File: src/rtl/riio_por_reset_seq.sv
// Power-on-reset sequencer: synchronises and glitch-filters POR_N_I, then releases NUM_CH
// reset domains in order. Software re-sequencing is built only with RIIO_POR_SEQ_SW_RST_EN.
module riio_por_reset_seq #(
  parameter int unsigned NUM_CH        = 4,
  parameter int unsigned SYNC_STAGES   = 2,
  parameter int unsigned FILTER_CYCLES = 16,
  parameter int unsigned STAGE_CYCLES  = 8
) (
  input  logic              CLK_I,
  input  logic              RST_N_I,
  input  logic              POR_N_I,
  input  logic              SW_RST_REQ_I,
  output logic              SW_RST_ACK_O,
  output logic [NUM_CH-1:0] RST_N_O,
  output logic              READY_O,
  output logic [1:0]        STATE_O
);

  localparam int unsigned CNT_MAX = (FILTER_CYCLES > STAGE_CYCLES) ? FILTER_CYCLES : STAGE_CYCLES;
  localparam int unsigned CNT_W   = $clog2(CNT_MAX + 1);
  localparam int unsigned CH_W    = $clog2(NUM_CH + 1);

  localparam logic [CNT_W-1:0]  FILTER_LAST = CNT_W'(FILTER_CYCLES - 1);
  localparam logic [CNT_W-1:0]  STAGE_LAST  = CNT_W'(STAGE_CYCLES - 1);
  localparam logic [CH_W-1:0]   CH_LAST     = CH_W'(NUM_CH - 1);
  localparam logic [NUM_CH-1:0] CH_ONE      = NUM_CH'(1);

  typedef enum logic [1:0] {
    S_HOLD    = 2'd0,
    S_FILTER  = 2'd1,
    S_RELEASE = 2'd2,
    S_DONE    = 2'd3
  } state_t;

  logic [SYNC_STAGES-1:0] r_sync;
  logic                   w_por_s;
  state_t                 r_state;
  logic [CNT_W-1:0]       r_cnt;
  logic [CH_W-1:0]        r_ch;
  logic [NUM_CH-1:0]      r_rst_n;
  logic [NUM_CH-1:0]      w_rel_mask;

  always_ff @(posedge CLK_I or negedge RST_N_I) begin
    if (!RST_N_I) begin
      r_sync <= '0;
    end else begin
      r_sync <= {r_sync[SYNC_STAGES-2:0], POR_N_I};
    end
  end

  assign w_por_s    = r_sync[SYNC_STAGES-1];
  assign w_rel_mask = CH_ONE << r_ch;

`ifdef RIIO_POR_SEQ_SW_RST_EN
  logic r_ack;
`endif

  // A low synchronised POR overrides every state; HOLD itself only leaves on a high POR.
  always_ff @(posedge CLK_I or negedge RST_N_I) begin
    if (!RST_N_I) begin
      r_state <= S_HOLD;
      r_cnt   <= '0;
      r_ch    <= '0;
      r_rst_n <= '0;
`ifdef RIIO_POR_SEQ_SW_RST_EN
      r_ack   <= 1'b0;
`endif
    end else begin
`ifdef RIIO_POR_SEQ_SW_RST_EN
      r_ack <= 1'b0;
`endif
      if (!w_por_s) begin
        r_state <= S_HOLD;
        r_cnt   <= '0;
        r_ch    <= '0;
        r_rst_n <= '0;
      end else begin
        case (r_state)
          S_HOLD: begin
            r_state <= S_FILTER;
            r_cnt   <= '0;
          end
          S_FILTER: begin
            if (r_cnt == FILTER_LAST) begin
              r_state <= S_RELEASE;
              r_cnt   <= '0;
              r_ch    <= '0;
            end else begin
              r_cnt <= r_cnt + 1'b1;
            end
          end
          S_RELEASE: begin
            if (r_cnt == STAGE_LAST) begin
              r_rst_n <= r_rst_n | w_rel_mask;
              r_cnt   <= '0;
              r_ch    <= r_ch + 1'b1;
              if (r_ch == CH_LAST) begin
                r_state <= S_DONE;
              end
            end else begin
              r_cnt <= r_cnt + 1'b1;
            end
          end
          S_DONE: begin
`ifdef RIIO_POR_SEQ_SW_RST_EN
            if (SW_RST_REQ_I) begin
              r_state <= S_FILTER;
              r_cnt   <= '0;
              r_ch    <= '0;
              r_rst_n <= '0;
              r_ack   <= 1'b1;
            end
`endif
          end
          default: begin
            r_state <= S_HOLD;
          end
        endcase
      end
    end
  end

`ifdef RIIO_POR_SEQ_SW_RST_EN
  assign SW_RST_ACK_O = r_ack;
`else
  logic w_unused_sw_req;
  assign w_unused_sw_req = SW_RST_REQ_I;
  assign SW_RST_ACK_O    = 1'b0;
`endif

  assign RST_N_O = r_rst_n;
  assign READY_O = (r_state == S_DONE);
  assign STATE_O = r_state;

endmodule

File: config.mk
export PLATFORM = asap7
export DESIGN_NAME = riio_por_reset_seq
export DESIGN_NICKNAME = d
export VERILOG_FILES = /design/src/rtl/riio_por_reset_seq.sv
export SDC_FILE = /design/constraint.sdc
export NUM_CORES = 1
export LEC_CHECK = 0
export BUFFER_PORTS_ARGS = -buffer_cell BUFx2_ASAP7_75t_R
export CORE_MARGIN = 1
export CORE_UTILIZATION = 40
export CORNER = BC
export DETAILED_ROUTE_END_ITERATION = 10
export SYNTH_ARGS = -nofsm -noshare
export SYNTH_HDL_FRONTEND = slang
export SYNTH_SLANG_ARGS = --single-unit
File: constraint.sdc
# times in ps, capacitances in fF
create_clock -name CLK_I -period 160 [get_ports CLK_I]
set_input_delay 0 -clock CLK_I [delete_from_list [all_inputs] [get_ports CLK_I]]
set_output_delay 0 -clock CLK_I [all_outputs]
set_load 1 [all_outputs]
After elaboration in Yosys (flattened, before gate mapping):

Index checks and enable logic that the tools add are counted.

* $add $sub $neg: 2
* eq/ne operators: 13
* shift-type cells: 1
* muxes and demuxes: 16
* bitwise gates (word level): 1
* reduce and logical (&&, ||, !) cells: 4

Operators with widths (count)
* 5-bit 2-to-1 mux: 3
* 5-bit one-hot mux with 3 select lines: 1
* 4-bit 2-to-1 mux: 3
* 3-bit 2-to-1 mux: 3
* 3-bit inequality test (second input constant): 3
* 2-bit 2-to-1 mux: 4
* 2-bit one-hot mux with 3 select lines: 1
* 3-bit one-hot mux with 2 select lines: 1
* 5-bit by 1-bit adder with 5-bit output (second input constant): 1
* 5-bit by 3-bit equality test with 1-bit output (second input constant): 1
* 5-bit by 4-bit equality test with 1-bit output (second input constant): 1
* 2-bit equality test (second input constant): 2
* 2-bit by 1-bit inequality test with 1-bit output (second input constant): 2
* 4-bit by 1-bit inequality test with 1-bit output (second input constant): 1
* 4-bit OR: 1
* 4-bit AND reduction: 1
* 1-bit by 3-bit << shifter with 4-bit output (first input constant): 1
* 3-bit by 1-bit adder with 3-bit output (second input constant): 1
* 3-bit by 2-bit equality test with 1-bit output (second input constant): 1
* 3-bit by 1-bit inequality test with 1-bit output (second input constant): 1
* 3-bit AND reduction: 1
* 2-bit by 1-bit equality test with 1-bit output (second input constant): 1
* 2-bit logical NOT: 1
* 2-bit AND reduction: 1

* register bits after elaboration: 16
* bits of input ports: 4
* output and inout port bits: 8
* word-level logic and storage cells: 42

Longest topological paths before layout:

Gate-level depths: netlist of run 1.

* depth after elaboration: 5
* mapped depth: 5
* mapped depth without buffers: 4

Worst setup path before layout of run 1:

No wires, ideal clock.

* path kind: reg2reg
* start point: reg r_cnt[1]
* end point: reg r_rst_n[2], in the netlist RST_N_O[2]
* setup time: 15.4 ps
* data arrival time: 153.3 ps
* data required time: 144.6 ps
* path slack: -8.7 ps
* cell stages (with the launch flop): 5
* buffers on the path: 0
* cells stage by stage: DFFASRHQNx1 OR3x1 OR5x1 OR3x1 AOI21x1

* cells in the longest elaborated chain, start to end: 3

Ends and longest elaborated chain
* from (decl): RTL line 38 `logic [CNT_W-1:0] r_cnt;`
* from (signal assigned): RTL line 89 `r_cnt <= r_cnt + 1'b1;`
* from (signal assigned): RTL line 101 `r_cnt <= r_cnt + 1'b1;`
* 5-bit by 3-bit equality test with 1-bit output: RTL line 93 `if (r_cnt == STAGE_LAST) begin`
* 2-bit by 1-bit inequality test with 1-bit output (no source line)
* 2-bit AND reduction (no source line)
* to (signal assigned): RTL line 94 `r_rst_n <= r_rst_n | w_rel_mask;`
* to (decl): RTL line 40 `logic [NUM_CH-1:0] r_rst_n;`

Every way passes these cells.
A chain may end at the register's enable or synchronous reset.

Final worst setup path of run 1:

* start point: reg r_cnt[2]
* end point: reg r_rst_n[2], in the netlist RST_N_O[2]

The elaborated chain is that of the path after synthesis.

==> results_dict.tcl, run 1 <==
set metrics [dict create \
    die_w_microns 7.80 \
    power.density_nw_per_um2 10900 \
    synth_seq_cells 16 \
    critPathRequiredTime_ps 178 \
    fin_crit_sh 1.04 \
    hp-class "in2async" \
    yosysMostFrequentCell "DFFASRHQNx1" \
    synthDistinctLibCells 30 \
    slowest_stage "DFFASRHQNx1" \
    final_util 0.573 \
    grtUsagem2 0.118 \
    drt_wl_total_microns 249 \
    crit_start "r_cnt[2]" \
    power_frac_clock 0.349 \
    cts_tree "done" \
    relSlewSlack 0.835 \
    core_sq_um 32.5 \
    synth_top_area_cell "DFFASRHQNx1" \
    place_ws_ps -1.55 \
    antenna_left 0 \
    worst_setup_path_end_kind "flip-flop" \
    final_cells 186 \
    via_per_inst 5.47 \
    num_rows 21 \
    grt_overflow 0 \
    cts_buffers 3 \
    cpMostUsedCell "OR3x1" \
    use_m3 0.106 \
    path_depth 4 \
    rsz0062_at_grt "true" \
    syn_area_sq_um 13.4 \
    crit_family "simple AND/OR/NAND/NOR gates" \
    status "finished, violations left" \
    netSwitchingFraction 0.329 \
    path_clk_slew_ps 20 \
    grt_max_degree 17 \
    synth_commonest_cells "16 x DFFASRHQNx1, 13 x INVx1, 10 x OR3x1, 6 x NOR2x1" \
    seq_area_frac_synth 0.451 \
    timing.fmax_mhz 5990 \
    p_int_uw 135 \
    drive_above_1_share 0.410 \
    crit_arrival_ps 185 \
    die_h_microns 7.80 \
    cp-endpoint "RST_N_O[2]" \
    rrSetupSlack_ps -7 \
    worstSkewPairLatency_ps 32 \
    dp_hpwl_microns 186 \
    post-synth-top-area-fraction 0.451 \
    drcViolationCount 0 \
    synth_area_leaders "DFFASRHQNx1 45%, OR3x1 6.5%, INVx1 4.2%" \
    fin_skew_ps 2.47 \
    r2r_cells 4 \
    top_usage_layer "M2" \
    tightest_slew_ps 52.8 \
    first_iter_violations 12 \
    synth_warnings 1 \
    period_needed_ps 167 \
    timing.final.hold_violations 0 \
    worstReg2RegEnd "RST_N_O[2]" \
    fillerInstances 189 \
    cp-start-kind "flip-flop" \
    p_comb_frac 0.188 \
    p_leak_nw 9.57 \
    place.gp.congestion 0.487 \
    drv_cap 0 \
    dieArea_sq_um 60.8 \
    grt_pass1_wl_microns 406 \
    ir_drop_uv 7210 \
    pwr-share-seq 0.464 \
    path_cells "OR3x1, OR5x1, OR3x1, AOI21x1" \
    syn_area_per_cell_sq_um 0.142 \
    crit_type "reg2reg" \
    cts_buffer_depth 2 \
    nNetsFinal 150 \
    vias 1017 \
    syn_inst 95 \
    r2r_start "r_cnt[2]" \
    crit_path_max_incr_delay_ps 49 \
    dp_cells 173 \
    setup_slack_ps -6.85 \
    path_max_fanout 4 \
    slew_violations 0 \
    n_antenna_cell 0 \
    numPortBuffers 9 \
    cts.root.buffer_cell "BUFx2" \
    grt_usage 0.0535 \
    start_util 0.414 \
    dr.pass1.iters 2 \
    cp.buffers_inverters 0 \
    synthToLayoutAreaGrowth_pct 38.3 \
    pin_count 12 \
    async_flop_share 1.00 \
    violations "negative setup slack" \
    wl_per_cell_microns 1.34 \
    power.switching_uw 66.5 \
    setup_viol 5 \
    synth_flop_cell "DFFASRHQNx1" \
    use_m4 0.0154 \
    first_global_vias 965 \
    clock-sinks 16 \
    ctsHtreeMaxLevel 1 \
]
how the worst min path moves through the flow:
stage / from / endpoint / slack [ps] / cells past startpoint
3_5_place_dp: POR_N_I / r_sync[0] / 1 / 1
4_1_cts: RST_N_I / r_sync[1] / 6 / 4
3_3_place_gp: POR_N_I / r_sync[0] / 1 / 1
6_report: RST_N_I / r_cnt[4] / 5 / 4
5_1_grt: RST_N_I / r_sync[1] / 5 / 4
2_1_floorplan: RST_N_I / RST_N_O[0] / -17 / 0
layout by cell type (no fill, tap or decap), drive strengths merged:
master and count:
AO31 1, NOR3 1, MAJ 2, OR3 10
OR4 2, TIEHI 16, TIELO 1, AND3 1
AOI21 4, AO22 1, AND4 2, AND5 1
DFFASRHQN 16, NAND2 3, OA211 1, AO221 3
INV 14, AOI211 2, AO21 4, OR2 1
AND2 5, BUF 39, NOR2 6, OR5 1
OA21 5, AO32 1, XNOR2 1
sequential cells by signal (all words and copies together), names as in the netlist:
| signal | flops |
|---|---|
| r_cnt | 5 |
| RST_N_O | 4 |
| r_ch | 3 |
| STATE_O | 2 |
| r_sync | 2 |
routing by layer:
metal | share of wire | wire [microns]
M7 | 0 | 0
M6 | 0 | 0
M5 | 0.040 | 10
M4 | 0.072 | 18
M3 | 0.49 | 121
M2 | 0.39 | 98
through the flow:
stage	setup TNS (ps)	instance area, sq um	power, mW	hold WS, ps
2_1_floorplan	-31.0	14.1	0.117	-16.9
4_1_cts	-18.0	17.9	0.201	5.51
3_3_place_gp	-2.66	17.1	0.127	1.15
3_5_place_dp	-4.38	17.1	0.127	1.28
5_1_grt	-42.5	18.6	0.210	4.79
6_report	-21.8	18.6	0.202	5.12
kinds of logic (layout without fill, tap and decap cells):
kind of cell,Yosys count,in the layout,share of synthesized area
DFF,16,16,0.451
xor gates and xnor gates,1,1,0.0119
AOI/OAI and AO/OA,22,22,0.202
adders and majority gates,2,2,0.0195
and+or+nand+nor,33,33,0.229
buffers and inverters,19,53,0.0803
other,2,17,0.00651
timing repair:
| action | in CTS | in global routing |
|---|---|---|
| setup buffers | 0 | 3 |
| gates cloned | 0 | 0 |
| resized for setup | 1 | 7 |
| hold endpoints to repair | 17 | 0 |
| endpoints found under the setup margin | 4 | 9 |
| pin swaps | 3 | 3 |
| hold buffers | 7 | 0 |
final cells by class:
class,count,area (sq um),area share
Timing Repair Buffer,36,3.12,0.168
Multi-Input combinational cell,58,6.58,0.354
Tap cell,42,1.22,0.0659
Inverter,14,0.642,0.0345
Clock buffer,3,0.219,0.0118
Tie cell,17,0.744,0.0400
Sequential cell,16,6.07,0.326
power groups by stage:
stage	logic [mW]	clock network [mW]	registers, mW
after floorplan	0.0210	0	0.0959
after global placement	0.0304	0	0.0964
after detailed placement	0.0306	0	0.0964
after CTS	0.0348	0.0724	0.0936
after global routing	0.0398	0.0764	0.0937
final	0.0379	0.0704	0.0936
worst reg2reg max path, delay by kind of cell, from the launching register on:
kind	cells	stage delay [ps]
DFF	1	49
and+or+nand+nor	3	96
AOI/OAI and AO/OA	1	9
Note: power is estimated with default switching activity, not from simulation.
==> run 2, diff against run 1 <==
--- a/config.mk
+++ b/config.mk
@@ -10,6 +10,7 @@
 export CORE_UTILIZATION = 40
 export CORNER = BC
 export DETAILED_ROUTE_END_ITERATION = 10
+export SKIP_LAST_GASP = 1
 export SYNTH_ARGS = -nofsm -noshare
 export SYNTH_HDL_FRONTEND = slang
 export SYNTH_SLANG_ARGS = --single-unit
==> results_dict.tcl, run 2 (synthesized netlist as in run 1, its figures left out) <==
set metrics [dict create \
    path_clk_slew_ps 20 \
    drv_cap 0 \
    place.gp.congestion 0.487 \
    mostFrequentLayoutCell "BUFx2" \
    setup_slack_ps -6.85 \
    crit_path_max_incr_delay_ps 49 \
    cts_buffer_depth 2 \
    path_cells "OR3x1, OR5x1, OR3x1, AOI21x1" \
    top_register "r_cnt" \
    grt_usage 0.0535 \
    dp_cells 173 \
    slowest_stage "DFFASRHQNx1" \
    antenna_left 0 \
    critPathRequiredTime_ps 178 \
    worstReg2RegEnd "RST_N_O[2]" \
    crit_type "reg2reg" \
    first_global_vias 965 \
    finalPower_uw 201 \
    final_cells 186 \
    ir_drop_uv 7200 \
    relSlewSlack 0.835 \
    worst_setup_path_end_kind "flip-flop" \
    path_max_fanout 4 \
    r2r_cells 4 \
    dieArea_sq_um 60.8 \
    synthToLayoutAreaGrowth_pct 37.6 \
    power.density_nw_per_um2 10900 \
    n_antenna_cell 0 \
    dr.pass1.iters 2 \
    status "finished, violations left" \
    grt_pass1_wl_microns 406 \
    wl_per_cell_microns 1.34 \
    num_rows 21 \
    vias 1015 \
    cts_tree "done" \
    final_util 0.570 \
    die_w_microns 7.80 \
    ctsHtreeMaxLevel 1 \
    via_per_inst 5.46 \
    drive_above_1_share 0.403 \
    cts_buffers 3 \
    cp.buffers_inverters 0 \
    rsz0062_at_grt "true" \
    p_leak_nw 9.52 \
    r2r_start "r_cnt[2]" \
    nNetsFinal 150 \
    worstSkewPairLatency_ps 32 \
    grt_overflow 0 \
    period_needed_ps 167 \
    timing.fmax_mhz 5990 \
    drcViolationCount 0 \
    tightest_slew_ps 52.8 \
    cpMostUsedCell "OR3x1" \
    fin_crit_sh 1.04 \
    core_sq_um 32.5 \
    grt_max_degree 17 \
    largest_register_ffs 5 \
    first_iter_violations 12 \
    die_h_microns 7.80 \
    crit_arrival_ps 185 \
    setup_viol 4 \
    dp_hpwl_microns 186 \
    start_util 0.414 \
    pin_count 12 \
    most-common-layout-cells "19 x BUFx2, 17 x BUFx3, 16 x DFFASRHQNx1, 16 x TIEHIx1, 13 x INVx1" \
    numPortBuffers 9 \
    fin_skew_ps 2.47 \
    cts.root.buffer_cell "BUFx2" \
    cp-start-kind "flip-flop" \
    rrSetupSlack_ps -7 \
    clock-sinks 16 \
    slew_violations 0 \
    crit_family "simple AND/OR/NAND/NOR gates" \
    hp-class "in2async" \
    timing.final.hold_violations 0 \
    violations "negative setup slack" \
    drt_wl_total_microns 249 \
]
[run 2: cell count changes in the layout (fill, tap and decap cells not counted)]
cell    before  now
NOR2x1       5    6
BUFx3       16   17
BUFx4f       1    0
NOR2x2       1    0
[run 2: final cells by class]
class | instances | area (sq um)
fill | 191 | 14.0
multi-input combinational | 58 | 6.52
sequential | 16 | 6.07
timing repair buffer | 36 | 3.09
tap | 42 | 1.22
tie | 17 | 0.744
inverter | 14 | 0.642
clock buffer | 3 | 0.219
[run 2: how the worst max path moves through the flow]
| stage | from | endpoint | slack [ps] | depth (start not counted) |
|---|---|---|---|---|
| 6_report | r_cnt[2] | RST_N_O[2] | -7 | 4 |
| 5_1_grt | r_cnt[2] | RST_N_O[2] | -10 | 4 |
| 4_1_cts | r_cnt[2] | RST_N_O[2] | -5 | 4 |
| 3_5_place_dp | r_cnt[2] | RST_N_O[0] | -2 | 4 |
| 3_3_place_gp | r_cnt[0] | RST_N_O[0] | -1 | 4 |
| 2_1_floorplan | r_cnt[1] | RST_N_O[2] | -9 | 4 |
[run 2: layer usage]
layer,wire length [microns],GRT usage
M7,0,0
M6,0,0
M5,10,0.0240
M4,19,0.0154
M3,121,0.106
M2,97,0.118
[run 2: metrics by stage]
step | TNS [ps] | hold slack (ps) | worst slack (ps) | cell area [sq um]
3_5_place_dp | -4.38 | 1.28 | -1.55 | 17.1
3_3_place_gp | -2.66 | 1.15 | -1.13 | 17.1
5_1_grt | -44.9 | 4.79 | -9.84 | 18.5
4_1_cts | -18.0 | 5.51 | -5.48 | 17.9
6_report | -21.8 | 5.12 | -6.85 | 18.5
2_1_floorplan | -31.0 | -16.9 | -8.57 | 14.1
[run 2: power breakdown]
group	internal [mW]	switching, mW
registers	0.0917	0.00189
logic	0.0179	0.0194
clock network	0.0256	0.0448
[run 2: timing repair]
action | 4_1_cts | 5_1_grt
setup buffers | 0 | 3
gates resized for setup | 1 | 5
setup endpoints to repair | 4 | 9
hold buffers | 7 | 0
pin swaps | 3 | 3
hold endpoints to repair | 17 | 0
[run 2: worst reg2reg max path: cells and delay by family, from the launching register on]
kind | cells | stage delay, ps
compound gates | 1 | 9
flops | 1 | 49
simple gates | 3 | 96
==> run 3, diff against run 2 <==
--- a/config.mk
+++ b/config.mk
@@ -5,12 +5,13 @@
 export SDC_FILE = /design/constraint.sdc
 export NUM_CORES = 1
 export LEC_CHECK = 0
+export ABC_AREA = 1
+export ABC_CLOCK_PERIOD_IN_PS = 160
 export BUFFER_PORTS_ARGS = -buffer_cell BUFx2_ASAP7_75t_R
 export CORE_MARGIN = 1
 export CORE_UTILIZATION = 40
 export CORNER = BC
 export DETAILED_ROUTE_END_ITERATION = 10
-export SKIP_LAST_GASP = 1
 export SYNTH_ARGS = -nofsm -noshare
 export SYNTH_HDL_FRONTEND = slang
 export SYNTH_SLANG_ARGS = --single-unit
==> results_dict.tcl, run 3 <==
set metrics [dict create \
    nNetsFinal 158 \
    synthToLayoutAreaGrowth_pct 32.3 \
    wl_m2_microns 97 \
    wl_m3_microns 136 \
    fin_skew_ps 2.38 \
    period_needed_ps 158 \
    start_util 0.415 \
    dr.pass1.iters 2 \
    synth_adder_area_share 0 \
    cts.root.buffer_cell "BUFx2" \
    core_sq_um 36.2 \
    async_flop_share 1.00 \
    slew_violations 0 \
    crit_start "STATE_O[0]" \
    hp-class "in2async" \
    top_register "r_cnt" \
    power.density_nw_per_um2 33000 \
    syn_area_per_cell_sq_um 0.140 \
    cts_buffers 3 \
    largest_register_ffs 5 \
    n_antenna_cell 0 \
    synth_flop_cell "DFFASRHQNx1" \
    r2r_cells 7 \
    fin_crit_sh 0.985 \
    finalPower_uw 657 \
    r2r_start "STATE_O[0]" \
    yosys.area_share.simple 0.263 \
    synth_compound_area_frac 0.211 \
    grt_usage 0.0511 \
    dieArea_sq_um 66.1 \
    status "completed" \
    final.setup.tns_ps 0 \
    worst_setup_path_end_kind "flip-flop" \
    synth_area_leaders "DFFASRHQNx1 40%, OAI21x1 11%, INVx1 4.9%" \
    seq_area_frac_synth 0.403 \
    pwr-share-seq 0.271 \
    drv_cap 0 \
    p_int_uw 344 \
    die_w_microns 8.13 \
    synth_seq_cells 16 \
    cp-start-kind "flip-flop" \
    grt_pass1_wl_microns 426 \
    synth_commonest_cells "17 x INVx1, 16 x DFFASRHQNx1, 14 x OAI21x1, 8 x NAND2x1, 8 x NOR2x1" \
    ir_drop_uv 6440 \
    fillerInstances 198 \
    post-synth-top-area-fraction 0.403 \
    place.gp.congestion 0.461 \
    power.switching_uw 313 \
    m4_length_microns 8 \
    final_util 0.549 \
    crit_type "reg2reg" \
    power_frac_clock 0.109 \
    first_iter_violations 15 \
    numPortBuffers 9 \
    drcViolationCount 0 \
    most-common-layout-cells "19 x BUFx2, 17 x INVx1, 16 x DFFASRHQNx1, 16 x TIEHIx1, 14 x OAI21x1" \
    relSlewSlack 0.836 \
    tightest_slew_ps 52.4 \
    syn_area_sq_um 15.0 \
    first_global_vias 1003 \
    worstSkewPairLatency_ps 32 \
    dp_hpwl_microns 198 \
    setup_viol 0 \
    clock-sinks 16 \
    wl_per_cell_microns 1.28 \
    timing.fmax_mhz 6340 \
    cts_tree "done" \
    via_per_inst 5.20 \
    synth_xor_area_frac 0.0213 \
    cts_buffer_depth 2 \
    timing.final.hold_violations 0 \
    ctsHtreeMaxLevel 1 \
    path_max_fanout 5 \
    grt_overflow 0 \
    drive_above_1_share 0.375 \
    p_comb_frac 0.620 \
    crit_arrival_ps 178 \
    regArea_sq_um 6.07 \
    mostFrequentLayoutCell "BUFx2" \
    yosysMostFrequentCell "INVx1" \
    place_ws_ps 1.38 \
    rsz0062_at_grt "true" \
    die_h_microns 8.13 \
    synth_top_area_cell "DFFASRHQNx1" \
    netSwitchingFraction 0.476 \
    fin_hold_ws_ps 5.73 \
    num_rows 22 \
    grt_max_degree 17 \
    syn_inst 107 \
    pin_count 12 \
    antenna_left 0 \
    critPathRequiredTime_ps 181 \
    synth_comb_area_leader "simple AND/OR/NAND/NOR gates" \
    drt_wl_total_microns 250 \
    path_clk_slew_ps 20 \
    synth_warnings 1 \
    p_leak_nw 9.93 \
    setup_slack_ps 2.36 \
    multi_input_area_sq_um 7.83 \
    synthDistinctLibCells 31 \
    vias 1019 \
]
[run 3: cell count changes after synthesis, moves of 3 or more]
| cell | before | now |
|---|---|---|
| AO221x1 | 3 | 0 |
| INVx1 | 13 | 17 |
| NAND2x1 | 3 | 8 |
| OA21x2 | 5 | 2 |
| OR3x1 | 10 | 1 |
| OAI21x1 | 0 | 14 |
| NAND2x2 | 0 | 3 |
| NAND3x1 | 0 | 3 |
[run 3: path summary, 6_finish.rpt]
path                                  end  slack (ps)
worst max-delay path              r_ch[1]           2
worst min-delay path              r_ch[2]           6
worst max register to register    r_ch[1]           2
worst min register to register  r_sync[1]          31
max in group asynchronous        r_cnt[3]         141
min in group CLK_I              r_sync[0]          12
[run 3: repair_timing]
action                                  4_1_cts  5_1_grt
gates resized for setup                       1        2
hold buffers                                  7        0
pin swaps                                     1        2
setup buffers                                 1        4
hold endpoints to repair                     17        0
endpoints found under the setup margin        4        9
[run 3: layer usage]
metal,vias up,share of wire,global-route usage
M7,-,0,0
M6,0,0,0
M5,0,0.032,0.0216
M4,12,0.032,0.0137
M3,26,0.54,0.109
M2,573,0.39,0.103
M1,408,-,-
[run 3: layout make-up]
cell class,instances,share of cell area
clock buffers,3,0.0110
inverters,22,0.0565
multi-input cells,64,0.394
flip-flops and latches,16,0.305
well taps,44,0.0645
tie cells,17,0.0374
repair buffers,30,0.132
[run 3: cells by family after synthesis]
| group | Yosys count |
|---|---|
| buffers and inverters | 25 |
| other | 2 |
| AOI/OAI and AO/OA | 27 |
| and+or+nand+nor | 35 |
| xor gates and xnor gates | 2 |
| DFF | 16 |
[run 3: worst max-delay path, stage by stage (launching register included)]
cell         delay (ps)
DFFASRHQNx1          45
BUFx6f               19
INVx6                 7
NOR3x2               13
OAI21x1              22
NAND2x2              21
OAI21x1              11
OAI21x1               7
[run 3: power groups by stage]
stage               Combinational, mW  Clock [mW]  Sequential, mW
floorplan                       0.290           0           0.193
global placement                0.369           0           0.181
detailed placement              0.373           0           0.182
CTS                             0.384      0.0744           0.178
global route                    0.425      0.0788           0.179
finish                          0.407      0.0717           0.178
[run 3: through the flow]
stage               instance area, sq um  cells
floorplan                           15.8    122
global placement                    18.4    181
detailed placement                  18.4    181
CTS                                 19.3    192
global route                        19.9    196
finish                              19.9    196
